[src/rtl/uart_tx_serializer_if.sv]
// Byte handshake between the TX FIFO side and the UART transmitter.
//   tx_start  request to send din (honoured only while tx_ready is high)
//   din       byte to send
//   parity    00 none, 01 odd, 10 even, 11 none
//   tx_ready  transmitter idle and able to accept a byte
//   tx_busy   inverse of tx_ready
//   tx_done   one-cycle pulse at the end of the stop bit
// master: byte source. slave: transmitter.
interface uart_tx_serializer_if;
    logic       tx_start;
    logic [7:0] din;
    logic [1:0] parity;
    logic       tx_ready;
    logic       tx_busy;
    logic       tx_done;

    modport master (
        output tx_start,
        output din,
        output parity,
        input  tx_ready,
        input  tx_busy,
        input  tx_done
    );

    modport slave (
        input  tx_start,
        input  din,
        input  parity,
        output tx_ready,
        output tx_busy,
        output tx_done
    );
endinterface

[src/rtl/uart_tx_serializer.sv]
// UART transmitter: start bit, 8 data bits LSB first, optional odd/even parity bit, one stop bit.
// Bit timing comes from the shared oversampling baud-tick strobe.
//   clk       system clock
//   a_resetn  asynchronous active-low reset
//   b_tick    baud-tick strobe, one clk wide, TICKS_PER_BIT per serial bit
//   tx        registered serial output, idles high
//   bus       byte handshake (slave side): tx_start/din/parity in, tx_ready/tx_busy/tx_done out
module uart_tx_serializer #(
    parameter int unsigned TICKS_PER_BIT = 16
) (
    input  logic                       clk,
    input  logic                       a_resetn,
    input  logic                       b_tick,
    output logic                       tx,
    uart_tx_serializer_if.slave        bus
);

    localparam logic [3:0] LastTick = 4'(TICKS_PER_BIT - 1);

    typedef enum logic [2:0] {
        StIdle,
        StStart,
        StData,
        StParity,
        StStop
    } state_e;

    state_e     state_q;
    logic [3:0] tick_q;
    logic [2:0] bit_idx_q;
    logic [7:0] shift_q;
    logic       par_en_q;
    logic       par_bit_q;
    logic       bit_end;

    // Last tick of the current serial bit; only meaningful outside idle.
    assign bit_end = b_tick && (tick_q == LastTick);

    always_ff @(posedge clk or negedge a_resetn) begin
        if (!a_resetn) begin
            state_q      <= StIdle;
            tick_q       <= 4'd0;
            bit_idx_q    <= 3'd0;
            shift_q      <= 8'd0;
            par_en_q     <= 1'b0;
            par_bit_q    <= 1'b0;
            tx           <= 1'b1;
            bus.tx_ready <= 1'b1;
            bus.tx_busy  <= 1'b0;
            bus.tx_done  <= 1'b0;
        end else begin
            bus.tx_done <= 1'b0;

            // Ticks are ignored in idle, so the start bit phase begins at the first tick
            // after acceptance.
            if (state_q != StIdle && b_tick) begin
                tick_q <= bit_end ? 4'd0 : tick_q + 4'd1;
            end

            case (state_q)
                StIdle: begin
                    tx <= 1'b1;
                    if (bus.tx_start) begin
                        shift_q      <= bus.din;
                        par_en_q     <= (bus.parity == 2'b01) || (bus.parity == 2'b10);
                        par_bit_q    <= (bus.parity == 2'b01) ? ~^bus.din : ^bus.din;
                        tick_q       <= 4'd0;
                        bit_idx_q    <= 3'd0;
                        tx           <= 1'b0;
                        bus.tx_ready <= 1'b0;
                        bus.tx_busy  <= 1'b1;
                        state_q      <= StStart;
                    end
                end
                StStart: begin
                    if (bit_end) begin
                        tx      <= shift_q[0];
                        state_q <= StData;
                    end
                end
                StData: begin
                    if (bit_end) begin
                        shift_q   <= {1'b0, shift_q[7:1]};
                        bit_idx_q <= bit_idx_q + 3'd1;
                        if (bit_idx_q == 3'd7) begin
                            if (par_en_q) begin
                                tx      <= par_bit_q;
                                state_q <= StParity;
                            end else begin
                                tx      <= 1'b1;
                                state_q <= StStop;
                            end
                        end else begin
                            // Next data bit is the one about to shift into position 0.
                            tx <= shift_q[1];
                        end
                    end
                end
                StParity: begin
                    if (bit_end) begin
                        tx      <= 1'b1;
                        state_q <= StStop;
                    end
                end
                StStop: begin
                    if (bit_end) begin
                        bus.tx_done  <= 1'b1;
                        bus.tx_ready <= 1'b1;
                        bus.tx_busy  <= 1'b0;
                        state_q      <= StIdle;
                    end
                end
                default: begin
                    tx           <= 1'b1;
                    bus.tx_ready <= 1'b1;
                    bus.tx_busy  <= 1'b0;
                    state_q      <= StIdle;
                end
            endcase
        end
    end

endmodule

[src/flat_wrapper.sv]
// flat-port wrapper written by rule: the top's interface ports become plain ports
module uart_tx_serializer_flat 
#(
    parameter int unsigned TICKS_PER_BIT = 16
)
  (clk, a_resetn, b_tick, tx, bus_tx_start, bus_din, bus_parity, bus_tx_ready, bus_tx_busy, bus_tx_done);
  uart_tx_serializer_if bus_i ();
  input  logic clk;
  input  logic a_resetn;
  input  logic b_tick;
  output logic tx;
  input wire logic [$bits(bus_i.tx_start)-1:0] bus_tx_start;
  input wire logic [$bits(bus_i.din)-1:0] bus_din;
  input wire logic [$bits(bus_i.parity)-1:0] bus_parity;
  output wire logic [$bits(bus_i.tx_ready)-1:0] bus_tx_ready;
  output wire logic [$bits(bus_i.tx_busy)-1:0] bus_tx_busy;
  output wire logic [$bits(bus_i.tx_done)-1:0] bus_tx_done;
  assign bus_i.tx_start = bus_tx_start;
  assign bus_i.din = bus_din;
  assign bus_i.parity = bus_parity;
  assign bus_tx_ready = bus_i.tx_ready;
  assign bus_tx_busy = bus_i.tx_busy;
  assign bus_tx_done = bus_i.tx_done;
  uart_tx_serializer #(.TICKS_PER_BIT(TICKS_PER_BIT)) u_core (.clk(clk), .a_resetn(a_resetn), .b_tick(b_tick), .tx(tx), .bus(bus_i));
endmodule
[config.mk]
export PLATFORM = ihp-sg13g2
export DESIGN_NAME = uart_tx_serializer_flat
export DESIGN_NICKNAME = d
export VERILOG_FILES = /design/src/rtl/uart_tx_serializer_if.sv /design/src/rtl/uart_tx_serializer.sv /design/src/flat_wrapper.sv
export SDC_FILE = /design/constraint.sdc
export NUM_CORES = 1
export LEC_CHECK = 0
export BUFFER_PORTS_ARGS = -buffer_cell sg13g2_buf_2
export CAP_MARGIN = 20
export CORE_AREA = 18 18 97 100
export DETAILED_ROUTE_END_ITERATION = 8
export DIE_AREA = 0 0 115 118
export GPL_TIMING_DRIVEN = 0
export MAX_ROUTING_LAYER = Metal4
export PLACE_DENSITY = 0.63
export SYNTH_ARGS = -nofsm -noshare
export SYNTH_HDL_FRONTEND = slang
export SYNTH_SLANG_ARGS = --single-unit
[constraint.sdc]
create_clock -name clk -period 0.9 [get_ports clk]
set_input_delay 0.09 -clock clk [delete_from_list [all_inputs] [get_ports clk]]
set_output_delay 0.09 -clock clk [all_outputs]
set_load 0.02 [all_outputs]
==> impl_metrics.env, run 1 <==
export IMPL_ys_dominant_reg_cell="dfrbpq_1"
export IMPL_antenna_found_initial=0
export IMPL_die_area_um2=13600
export IMPL_post_route_min_period_ps=1070
export IMPL_worst_hold_path_num_cells=3
export IMPL_whs_endpoint="u_core.shift_q[7]$_DFFE_PN0P_"
export IMPL_hold_class="in -> reg"
export IMPL_routed_via_density=6.01
export IMPL_syn_area_um2=2470
export IMPL_drt_iter0_markers=48
export IMPL_vdd_ir_drop_max_uv=9970
export IMPL_tapcell_inserted=0
export IMPL_regArea_um2=1190
export IMPL_synthCells=138
export IMPL_syn_avg_cell_area_um2=17.9
export IMPL_run_status="complete, but fails checks"
export IMPL_fmaxAchievable_ghz=0.938
export IMPL_cts_inserted_buffers=5
export IMPL_place_area_um2=2700
export IMPL_placement_io_buffers=17
export IMPL_reg2reg_slack_ps=-170
export IMPL_failed_checks="setup timing"
export IMPL_synth_net_count=152
export IMPL_total_global_routing_track_utilization_pct=6.98
export IMPL_worstPathRequired_ps=980
export IMPL_leakage_nw=213
export IMPL_synth_yosys_warnings=1
export IMPL_post_synth_top_area_fraction_pct=47.6
export IMPL_pin_count=18
export IMPL_total_inserted_antenna_cells=0
export IMPL_yosys_top_cells_count="dfrbpq_1 (24), mux2_1 (17), o21ai_1 (16)"
export IMPL_grt_setup_unrepaired="yes"
export IMPL_worstPathMaxFanout=8
export IMPL_proportion_of_synthesized_chip_area_in_sequential_cells_pct=47.6
export IMPL_maximum_number_of_pins_on_one_net_before_global_route_repair=9
export IMPL_die_x_um=115
export IMPL_fp_rows=21
export IMPL_global_route_overflow_total=0
export IMPL_timing_max_slew_rel_slack_pct=90.1
export IMPL_worst_setup_path_type="reg -> reg"
export IMPL_grt_pass1_vias=1232
export IMPL_worst_r2r_endpoint="u_core.bit_idx_q[2]$_DFFE_PN0P_"
export IMPL_postLayoutSetupSlackWorst_ps=-166
export IMPL_floorplan_die_height_um=118
export IMPL_timing_clock_skew_ps=2.15
export IMPL_finalHoldViolCount=0
export IMPL_hold_start="bus_din[7]"
export IMPL_synth_area_leaders="dfrbpq_1 (48%), mux2_1 (13%), o21ai_1 (5.9%)"
export IMPL_yosys_register_bits=24
export IMPL_final_min_period_over_clock_period_pct=118
export IMPL_filler_cell_count=354
export IMPL_grt_pass1_wl_um=7470
export IMPL_final_max_slew_violation_count=0
export IMPL_route_vias_total=1177
export IMPL_reg2reg_depth=7
export IMPL_worstMarginPinSlew_ps=248
export IMPL_initial_utilization_pct=39.5
export IMPL_drc_errors=0
export IMPL_totalPowerFinal_w=0.00372
export IMPL_final_setup_violation_count=23
export IMPL_route_final_wire_length_um=4700
export IMPL_finalInstanceArea_um2=3200
export IMPL_multi_input_gate_area_um2=1230
export IMPL_gp_congestion=0.596
export IMPL_synth_cell_type_count=31
export IMPL_drtAntennaViolNets=0
export IMPL_fp_coreArea_um2=6250
export IMPL_clock_tree_root_cell="buf_4"
export IMPL_totalNegativeSetupSlack_ps=-1780
export IMPL_tritoncts_num_sinks=24
export IMPL_cts_tree="built"
export IMPL_p_per_area_nw_per_um2=1160
export IMPL_latest_clock_arrival_within_the_worst_skew_pair_ps=200
export IMPL_ctsLongestPathBuffers=2
export IMPL_post_synth_top_area_cell="dfrbpq_1"
export IMPL_timing_max_cap_violations=0
export IMPL_worst_setup_path_end_kind="register"
export IMPL_first_pass_iters=4
export IMPL_arrival_ps=1150
export IMPL_dp_final_hpwl_um=3060
export IMPL_finalHoldWorstSlack_ps=75.4
export IMPL_wl_per_cell_um=24.0
export IMPL_fanout_violations=0
export IMPL_crit_path_start_kind="register"
export IMPL_clk_pin_slew_worst_paths_ps=50
export IMPL_clock_tree_htree_level_count=2
export IMPL_synthToLayoutAreaGrowth_pct=29.5
export IMPL_fin_nets=209
export IMPL_r2r_start="u_core.tick_q[2]$_DFF_PN0_"
export IMPL_final_layout_size_suffix_gt1_share_pct=34.2
export IMPL_synth_most_common_cell="dfrbpq_1"
[where the power goes]
part	switching (W)	total (W)	internal (W)
Sequential	0.000163	0.00212	0.00196
Combinational	0.000479	0.00111	0.000631
Clock	0.000249	0.000492	0.000243
[layout make-up]
class                      instances  share of cell area [%]
buffer                             3                    1.31
clock buffer                       8                    2.95
inverter                           7                    1.19
multi-input combinational        101                    38.4
sequential                        24                    37.1
timing repair buffer              53                    19.0
[sequential cells by signal (all words and copies together), names as in the netlist]
register / flops
u_core.bus.tx_done: 1
u_core.par_bit_q: 1
u_core.tx: 1
u_core.bus.tx_ready: 1
u_core.shift_q: 8
u_core.state_q: 3
u_core.bus.tx_busy: 1
u_core.par_en_q: 1
u_core.tick_q: 4
u_core.bit_idx_q: 3
[per-stage QoR]
stage	cells	util (%)	worst slack, ps
2_1_floorplan	138	-	-66.0
3_3_place_gp	155	42.2	-122
3_5_place_dp	164	43.2	-478
4_1_cts	191	50.5	-158
5_1_grt	196	51.1	-216
6_report	196	51.1	-166
[worst max path at each step]
| stage | endpoint | from | depth (start not counted) |
|---|---|---|---|
| floorplan | u_core.state_q[0]$_DFFE_PN0P_ | u_core.tick_q[2]$_DFF_PN0_ | 6 |
| global placement | u_core.tx$_DFFE_PN1P_ | u_core.tick_q[2]$_DFF_PN0_ | 6 |
| detailed placement | u_core.shift_q[6]$_DFFE_PN0P_ | u_core.state_q[2]$_DFFE_PN0P_ | 8 |
| CTS | u_core.bit_idx_q[2]$_DFFE_PN0P_ | u_core.tick_q[2]$_DFF_PN0_ | 7 |
| global route | u_core.bit_idx_q[2]$_DFFE_PN0P_ | u_core.tick_q[2]$_DFF_PN0_ | 7 |
| finish | u_core.bit_idx_q[2]$_DFFE_PN0P_ | u_core.tick_q[2]$_DFF_PN0_ | 7 |
[cells in the final DEF (no fill, tap or decap), types with 4 or more instances in the layout]
master	n
nand2b_1	4
a21oi_2	4
buf_8	10
o21ai_1	16
nor3_2	4
xnor2_1	8
mux2_1	17
buf_4	5
buf_1	25
nand2_1	9
dfrbpq_1	18
nor2_1	4
inv_1	7
nor2_2	6
dfrbpq_2	6
buf_2	23
[worst max-delay path, stage by stage, from the launching register on]
cell and delay [ps]:
dfrbpq_2 190, and4_2 210, a22oi_1 60, nand2b_2 130, buf_8 90, buf_16 80, nor4_2 90, a21o_1 100
[cells by family (layout without fill, tap and decap cells)]
logic type / after synthesis / after routing / synth area share, %
AOI/OAI and AO/OA: 27 / 27 / 10.7
xor gates and xnor gates: 10 / 10 / 5.88
buffers and inverters: 13 / 71 / 5.37
DFF: 24 / 24 / 47.6
muxes: 17 / 17 / 12.5
and+or+nand+nor: 47 / 47 / 17.9
[layer usage]
metal	GRT usage [%]	routed length, um
Metal2	12.5	2580
Metal3	7.83	1960
Metal4	0.374	154
Metal5	-	0
[repair_timing]
action | 4_1_cts | 5_1_grt
endpoints found under the setup margin | 24 | 24
cloned | 0 | 0
pin swaps | 11 | 3
resized for setup | 41 | 5
hold buffers | 0 | 0
setup buffers | 22 | 8
(Power assumes the default switching activity.)
==> inputs of run 2 (changes only) <==
Settings changed: BUFFER_PORTS_ARGS -buffer_cell sg13g2_buf_2 to -buffer_cell sg13g2_buf_4.
==> run 2 against run 1 <==
The run still ends with setup timing unresolved. Sequential power is essentially flat. Clock power shrank 4%. First-iteration DRC count grew 71%. Non-clock buffer count shrank 2. Clock-buffer cell count is the same. Critical path depth is the same. Design area grew 1.4%. Clock skew grew 2.8 ps. Fmax grew 1.5%. Sequential share of layout area shrank 0.41 points. Sequential cell count is the same. Critical path type unchanged. Highest routed layer unchanged.
==> impl_metrics.env, run 2 (same netlist as run 1, synthesis figures left out) <==
export IMPL_hold_class="in -> reg"
export IMPL_crit_path_start_kind="register"
export IMPL_floorplan_die_height_um=118
export IMPL_fp_rows=21
export IMPL_vdd_ir_drop_max_uv=6180
export IMPL_total_inserted_antenna_cells=0
export IMPL_placement_io_buffers=17
export IMPL_total_global_routing_track_utilization_pct=6.53
export IMPL_final_max_slew_violation_count=0
export IMPL_worst_setup_path_end_kind="register"
export IMPL_die_x_um=115
export IMPL_drc_errors=0
export IMPL_maximum_number_of_pins_on_one_net_before_global_route_repair=9
export IMPL_fanout_violations=0
export IMPL_worst_setup_path_type="reg -> reg"
export IMPL_clk_pin_slew_worst_paths_ps=50
export IMPL_registers_top_by_ff_count="u_core.shift_q"
export IMPL_wl_per_cell_um=23.4
export IMPL_die_area_um2=13600
export IMPL_worstPathMaxFanout=8
export IMPL_filler_cell_count=354
export IMPL_clock_tree_htree_level_count=2
export IMPL_final_layout_size_suffix_gt1_share_pct=34.0
export IMPL_grt_pass1_wl_um=7080
export IMPL_antenna_found_initial=0
export IMPL_worstPathRequired_ps=980
export IMPL_tritoncts_num_sinks=24
export IMPL_fmaxAchievable_ghz=0.952
export IMPL_drtAntennaViolNets=0
export IMPL_clock_tree_root_cell="buf_4"
export IMPL_initial_utilization_pct=39.5
export IMPL_placement_setup_worst_slack_ps=-450
export IMPL_route_final_wire_length_um=4550
export IMPL_final_setup_violation_count=20
export IMPL_place_area_um2=2790
export IMPL_fp_coreArea_um2=6250
export IMPL_top_regs="u_core.shift_q (8), u_core.tick_q (4)"
export IMPL_cts_tree="built"
export IMPL_latest_clock_arrival_within_the_worst_skew_pair_ps=200
export IMPL_totalPowerFinal_w=0.00373
export IMPL_dp_final_hpwl_um=3100
export IMPL_p_per_area_nw_per_um2=1150
export IMPL_worstMarginPinSlew_ps=241
export IMPL_layout_cells_most_common="buf_1"
export IMPL_post_route_min_period_ps=1050
export IMPL_tapcell_inserted=0
export IMPL_grt_pass1_vias=1132
export IMPL_drt_iter0_markers=82
export IMPL_leakage_nw=213
export IMPL_global_route_overflow_total=0
export IMPL_timing_clock_skew_ps=4.94
export IMPL_pin_count=18
export IMPL_routed_via_density=5.78
export IMPL_ctsHoldBuffers=0
export IMPL_postLayoutSetupSlackWorst_ps=-150
export IMPL_grt_setup_unrepaired="yes"
export IMPL_finalInstanceArea_um2=3240
export IMPL_first_pass_iters=4
export IMPL_failed_checks="setup timing"
export IMPL_route_vias_total=1122
export IMPL_synthToLayoutAreaGrowth_pct=31.3
export IMPL_arrival_ps=1130
export IMPL_fin_nets=207
export IMPL_finalHoldViolCount=0
export IMPL_largest_register_ffs=8
export IMPL_mostFrequentLayoutCells="buf_1 (25), buf_4 (23), mux2_1 (17)"
export IMPL_timing_max_cap_violations=0
export IMPL_timing_max_slew_rel_slack_pct=90.4
export IMPL_final_min_period_over_clock_period_pct=117
export IMPL_ctsLongestPathBuffers=2
export IMPL_gp_congestion=0.594
export IMPL_finalHoldWorstSlack_ps=74.0
export IMPL_cts_inserted_buffers=5
export IMPL_run_status="complete, but fails checks"
export IMPL_finish_utilization_pct=51.9
[run 2: repair_timing]
item / 4_1_cts / 5_1_grt
gates resized for setup: 27 / 14
gates cloned: 0 / 0
setup buffers: 14 / 13
pin swaps: 8 / 10
endpoints found under the setup margin: 24 / 22
[run 2: power by group]
group          total [W]  internal [W]  switching (W)
Combinational    0.00113      0.000649       0.000480
Sequential       0.00213       0.00196       0.000167
Clock           0.000474      0.000242       0.000232
[run 2: path summary, 6_finish.rpt]
check	start	endpoint	slack, ps	cells after the start
min in group asynchronous	a_resetn	u_core.state_q[1]$_DFFE_PN0P_	250	2
max	u_core.tick_q[2]$_DFF_PN0_	u_core.bit_idx_q[2]$_DFFE_PN0P_	-150	7
min reg2reg	u_core.par_bit_q$_DFFE_PN0P_	u_core.par_bit_q$_DFFE_PN0P_	290	2
min	bus_din[7]	u_core.shift_q[7]$_DFFE_PN0P_	70	3
max in group asynchronous	a_resetn	u_core.tick_q[0]$_DFF_PN0_	330	3
max reg2reg	u_core.tick_q[2]$_DFF_PN0_	u_core.bit_idx_q[2]$_DFFE_PN0P_	-150	7
[run 2: final cells by class]
| cell class | instances | area (um2) | share of cell area (%) |
|---|---|---|---|
| Timing Repair Buffer | 51 | 659 | 20.3 |
| Inverter | 7 | 38.1 | 1.18 |
| Sequential cell | 24 | 1190 | 36.7 |
| Buffer | 3 | 41.7 | 1.29 |
| Clock buffer | 8 | 94.3 | 2.91 |
| Multi-Input combinational cell | 101 | 1220 | 37.6 |
[run 2: critical path, cell delays in order, from the launching register on]
cell and delay, ps:
dfrbpq_2 190, and4_2 210, a22oi_1 60, nand2b_2 130
buf_8 90, buf_16 80, nor4_2 80, a21o_1 90
[run 2: through the flow]
stage	setup TNS, ps	std cells
floorplan	-271	138
global placement	-1160	155
detailed placement	-6080	164
CTS	-1420	184
global route	-2850	194
finish	-1550	194
[run 2: per-layer routing]
metal   track usage [%]  up-vias  wire length (um)
Metal3             7.70       17              1940
Metal2             11.3      501              2480
Metal5                -        -                 0
Metal4            0.306        0               121
Metal1                -      604                 -
==> inputs of run 3 (changes only) <==
Settings changed: TNS_END_PERCENT set to 20.
==> run 3 against run 2 <==
The flow still finishes with violations (setup timing). Utilization is 2.7 points lower. Clock power hardly changed. Clock skew barely moved. Total power decreased by 4.0%. Hold slack better by 1.9 ps. Cell count fell by 6.7%. Via count fell by 3.3%. Sequential share of layout area grew 1.8 points. First-iteration DRC count is 40% lower. Non-clock buffer count decreased by 13. Design area fell by 5.2%. Critical path type unchanged. Critical endpoint is now u_core.bit_idx_q[0]$_DFFE_PN0P_. Largest power group unchanged. Highest routed layer unchanged.
==> impl_metrics.env, run 3 (same netlist as run 1, synthesis figures left out) <==
export IMPL_clock_tree_htree_level_count=2
export IMPL_cp_top_family="simple AND/OR/NAND/NOR gates"
export IMPL_drtAntennaViolNets=0
export IMPL_worst_hold_path_num_cells=3
export IMPL_whs_endpoint="u_core.shift_q[7]$_DFFE_PN0P_"
export IMPL_reg2reg_slack_ps=-130
export IMPL_ctsHoldBuffers=0
export IMPL_die_x_um=115
export IMPL_placement_io_buffers=17
export IMPL_drc_errors=0
export IMPL_totalPowerFinal_w=0.00358
export IMPL_fp_coreArea_um2=6250
export IMPL_total_global_routing_track_utilization_pct=6.55
export IMPL_post_route_min_period_ps=1030
export IMPL_clock_tree_root_cell="buf_4"
export IMPL_worst_setup_path_type="reg -> reg"
export IMPL_mostFrequentLayoutCells="buf_4 (22), dfrbpq_1 (19), mux2_1 (17), buf_1 (17), o21ai_1 (16)"
export IMPL_fmaxAchievable_ghz=0.971
export IMPL_antenna_found_initial=0
export IMPL_pin_count=18
export IMPL_clk_pin_slew_worst_paths_ps=50
export IMPL_hold_start="bus_din[7]"
export IMPL_postLayoutSetupSlackWorst_ps=-130
export IMPL_fanout_violations=0
export IMPL_tapcell_inserted=0
export IMPL_registers_top_by_ff_count="u_core.shift_q"
export IMPL_gp_congestion=0.630
export IMPL_worstPathRequired_ps=990
export IMPL_cts_inserted_buffers=5
export IMPL_maximum_number_of_pins_on_one_net_before_global_route_repair=9
export IMPL_layout_cells_most_common="buf_4"
export IMPL_cp_slowest_cell="and4_2"
export IMPL_top_regs="u_core.shift_q (8), u_core.tick_q (4)"
export IMPL_hold_class="in -> reg"
export IMPL_cts_tree="built"
export IMPL_ctsLongestPathBuffers=2
export IMPL_timing_clock_skew_ps=4.74
export IMPL_global_route_overflow_total=0
export IMPL_failed_checks="setup timing"
export IMPL_leakage_nw=220
export IMPL_dp_final_hpwl_um=3160
export IMPL_worstPathMaxFanout=8
export IMPL_latest_clock_arrival_within_the_worst_skew_pair_ps=200
export IMPL_arrival_ps=1120
export IMPL_die_area_um2=13600
export IMPL_grt_setup_unrepaired="yes"
export IMPL_worst_setup_path_end_kind="register"
export IMPL_final_min_period_over_clock_period_pct=114
export IMPL_cp_cell_sequence="and4_2 > a22oi_1 > nand2b_2 > buf_8 > buf_16 > buf_1 > a21o_1"
export IMPL_grt_pass1_vias=1154
export IMPL_total_inserted_antenna_cells=0
export IMPL_filler_cell_count=358
export IMPL_fin_nets=194
export IMPL_floorplan_die_height_um=118
export IMPL_run_status="complete, but fails checks"
export IMPL_vdd_ir_drop_max_uv=7410
export IMPL_final_setup_violation_count=14
export IMPL_worstMarginPinSlew_ps=255
export IMPL_timing_max_slew_rel_slack_pct=89.8
export IMPL_max_stage_delay_ps=200
export IMPL_wl_per_cell_um=23.8
export IMPL_timing_max_cap_violations=0
export IMPL_fp_rows=21
export IMPL_grt_pass1_wl_um=6980
export IMPL_crit_path_start_kind="register"
export IMPL_r2r_start="u_core.tick_q[2]$_DFF_PN0_"
export IMPL_route_final_wire_length_um=4300
export IMPL_tritoncts_num_sinks=24
export IMPL_first_pass_iters=4
export IMPL_largest_register_ffs=8
export IMPL_synthToLayoutAreaGrowth_pct=24.5
export IMPL_p_per_area_nw_per_um2=1170
export IMPL_final_max_slew_violation_count=0
export IMPL_finalHoldViolCount=0
export IMPL_drt_iter0_markers=49
export IMPL_finish_utilization_pct=49.2
export IMPL_final_layout_size_suffix_gt1_share_pct=28.7
export IMPL_critical_path_n_buffers_inverters=3
export IMPL_route_vias_total=1085
export IMPL_reg2reg_depth=7
export IMPL_routed_via_density=5.99
export IMPL_initial_utilization_pct=39.5
export IMPL_worst_r2r_endpoint="u_core.bit_idx_q[0]$_DFFE_PN0P_"
-- run 3: final cells by class --
class | count | area, um2 | area share, %
multi-input cells | 101 | 1190 | 38.8
flip-flops and latches | 24 | 1180 | 38.6
repair buffers | 37 | 497 | 16.2
clock buffers | 8 | 94.3 | 3.07
plain buffers | 4 | 65.3 | 2.13
inverters | 7 | 38.1 | 1.24
-- run 3: timing repair --
action / in CTS / in global routing
setup buffers: 9 / 2
endpoints found under the setup margin: 24 / 23
pin swaps: 2 / 4
resized for setup: 23 / 3
-- run 3: worst min-delay path, stage by stage --
cell and delay [ps]:
buf_4 60, inv_1 30, o21ai_1 60
-- run 3: per-stage QoR --
step,cells,area [um2],hold WS (ps),setup slack [ps],setup TNS (ps)
finish,181,3070,76.0,-130,-1210
detailed placement,164,2790,275,-478,-5710
floorplan,138,2480,187,-66.3,-252
global placement,155,2720,270,-128,-1160
CTS,179,3050,74.7,-143,-1290
global route,181,3070,64.3,-194,-2350
-- run 3: how the worst max path moves through the flow --
stage | startpoint | end | slack (ps) | cells after the start
3_3_place_gp | u_core.tick_q[2]$_DFF_PN0_ | u_core.tx$_DFFE_PN1P_ | -130 | 6
4_1_cts | u_core.tick_q[1]$_DFF_PN0_ | u_core.bit_idx_q[2]$_DFFE_PN0P_ | -140 | 7
5_1_grt | u_core.tick_q[2]$_DFF_PN0_ | u_core.bit_idx_q[2]$_DFFE_PN0P_ | -190 | 7
2_1_floorplan | u_core.tick_q[2]$_DFF_PN0_ | u_core.state_q[0]$_DFFE_PN0P_ | -70 | 6
6_report | u_core.tick_q[2]$_DFF_PN0_ | u_core.bit_idx_q[0]$_DFFE_PN0P_ | -130 | 7
3_5_place_dp | u_core.state_q[2]$_DFFE_PN0P_ | u_core.shift_q[4]$_DFFE_PN0P_ | -480 | 8
-- run 3: routing by layer --
metal   GRT usage [%]  wire length [um]  up-vias
Metal1              -                 -      581
Metal2           11.4              2250      481
Metal3           7.72              1950       23
Metal4          0.204               103        0
Metal5              -                 0        -
-- run 3: power by group --
| part | switching [W] | internal, W |
|---|---|---|
| registers | 0.000166 | 0.00196 |
| logic | 0.000423 | 0.000559 |
| clock network | 0.000234 | 0.000242 |
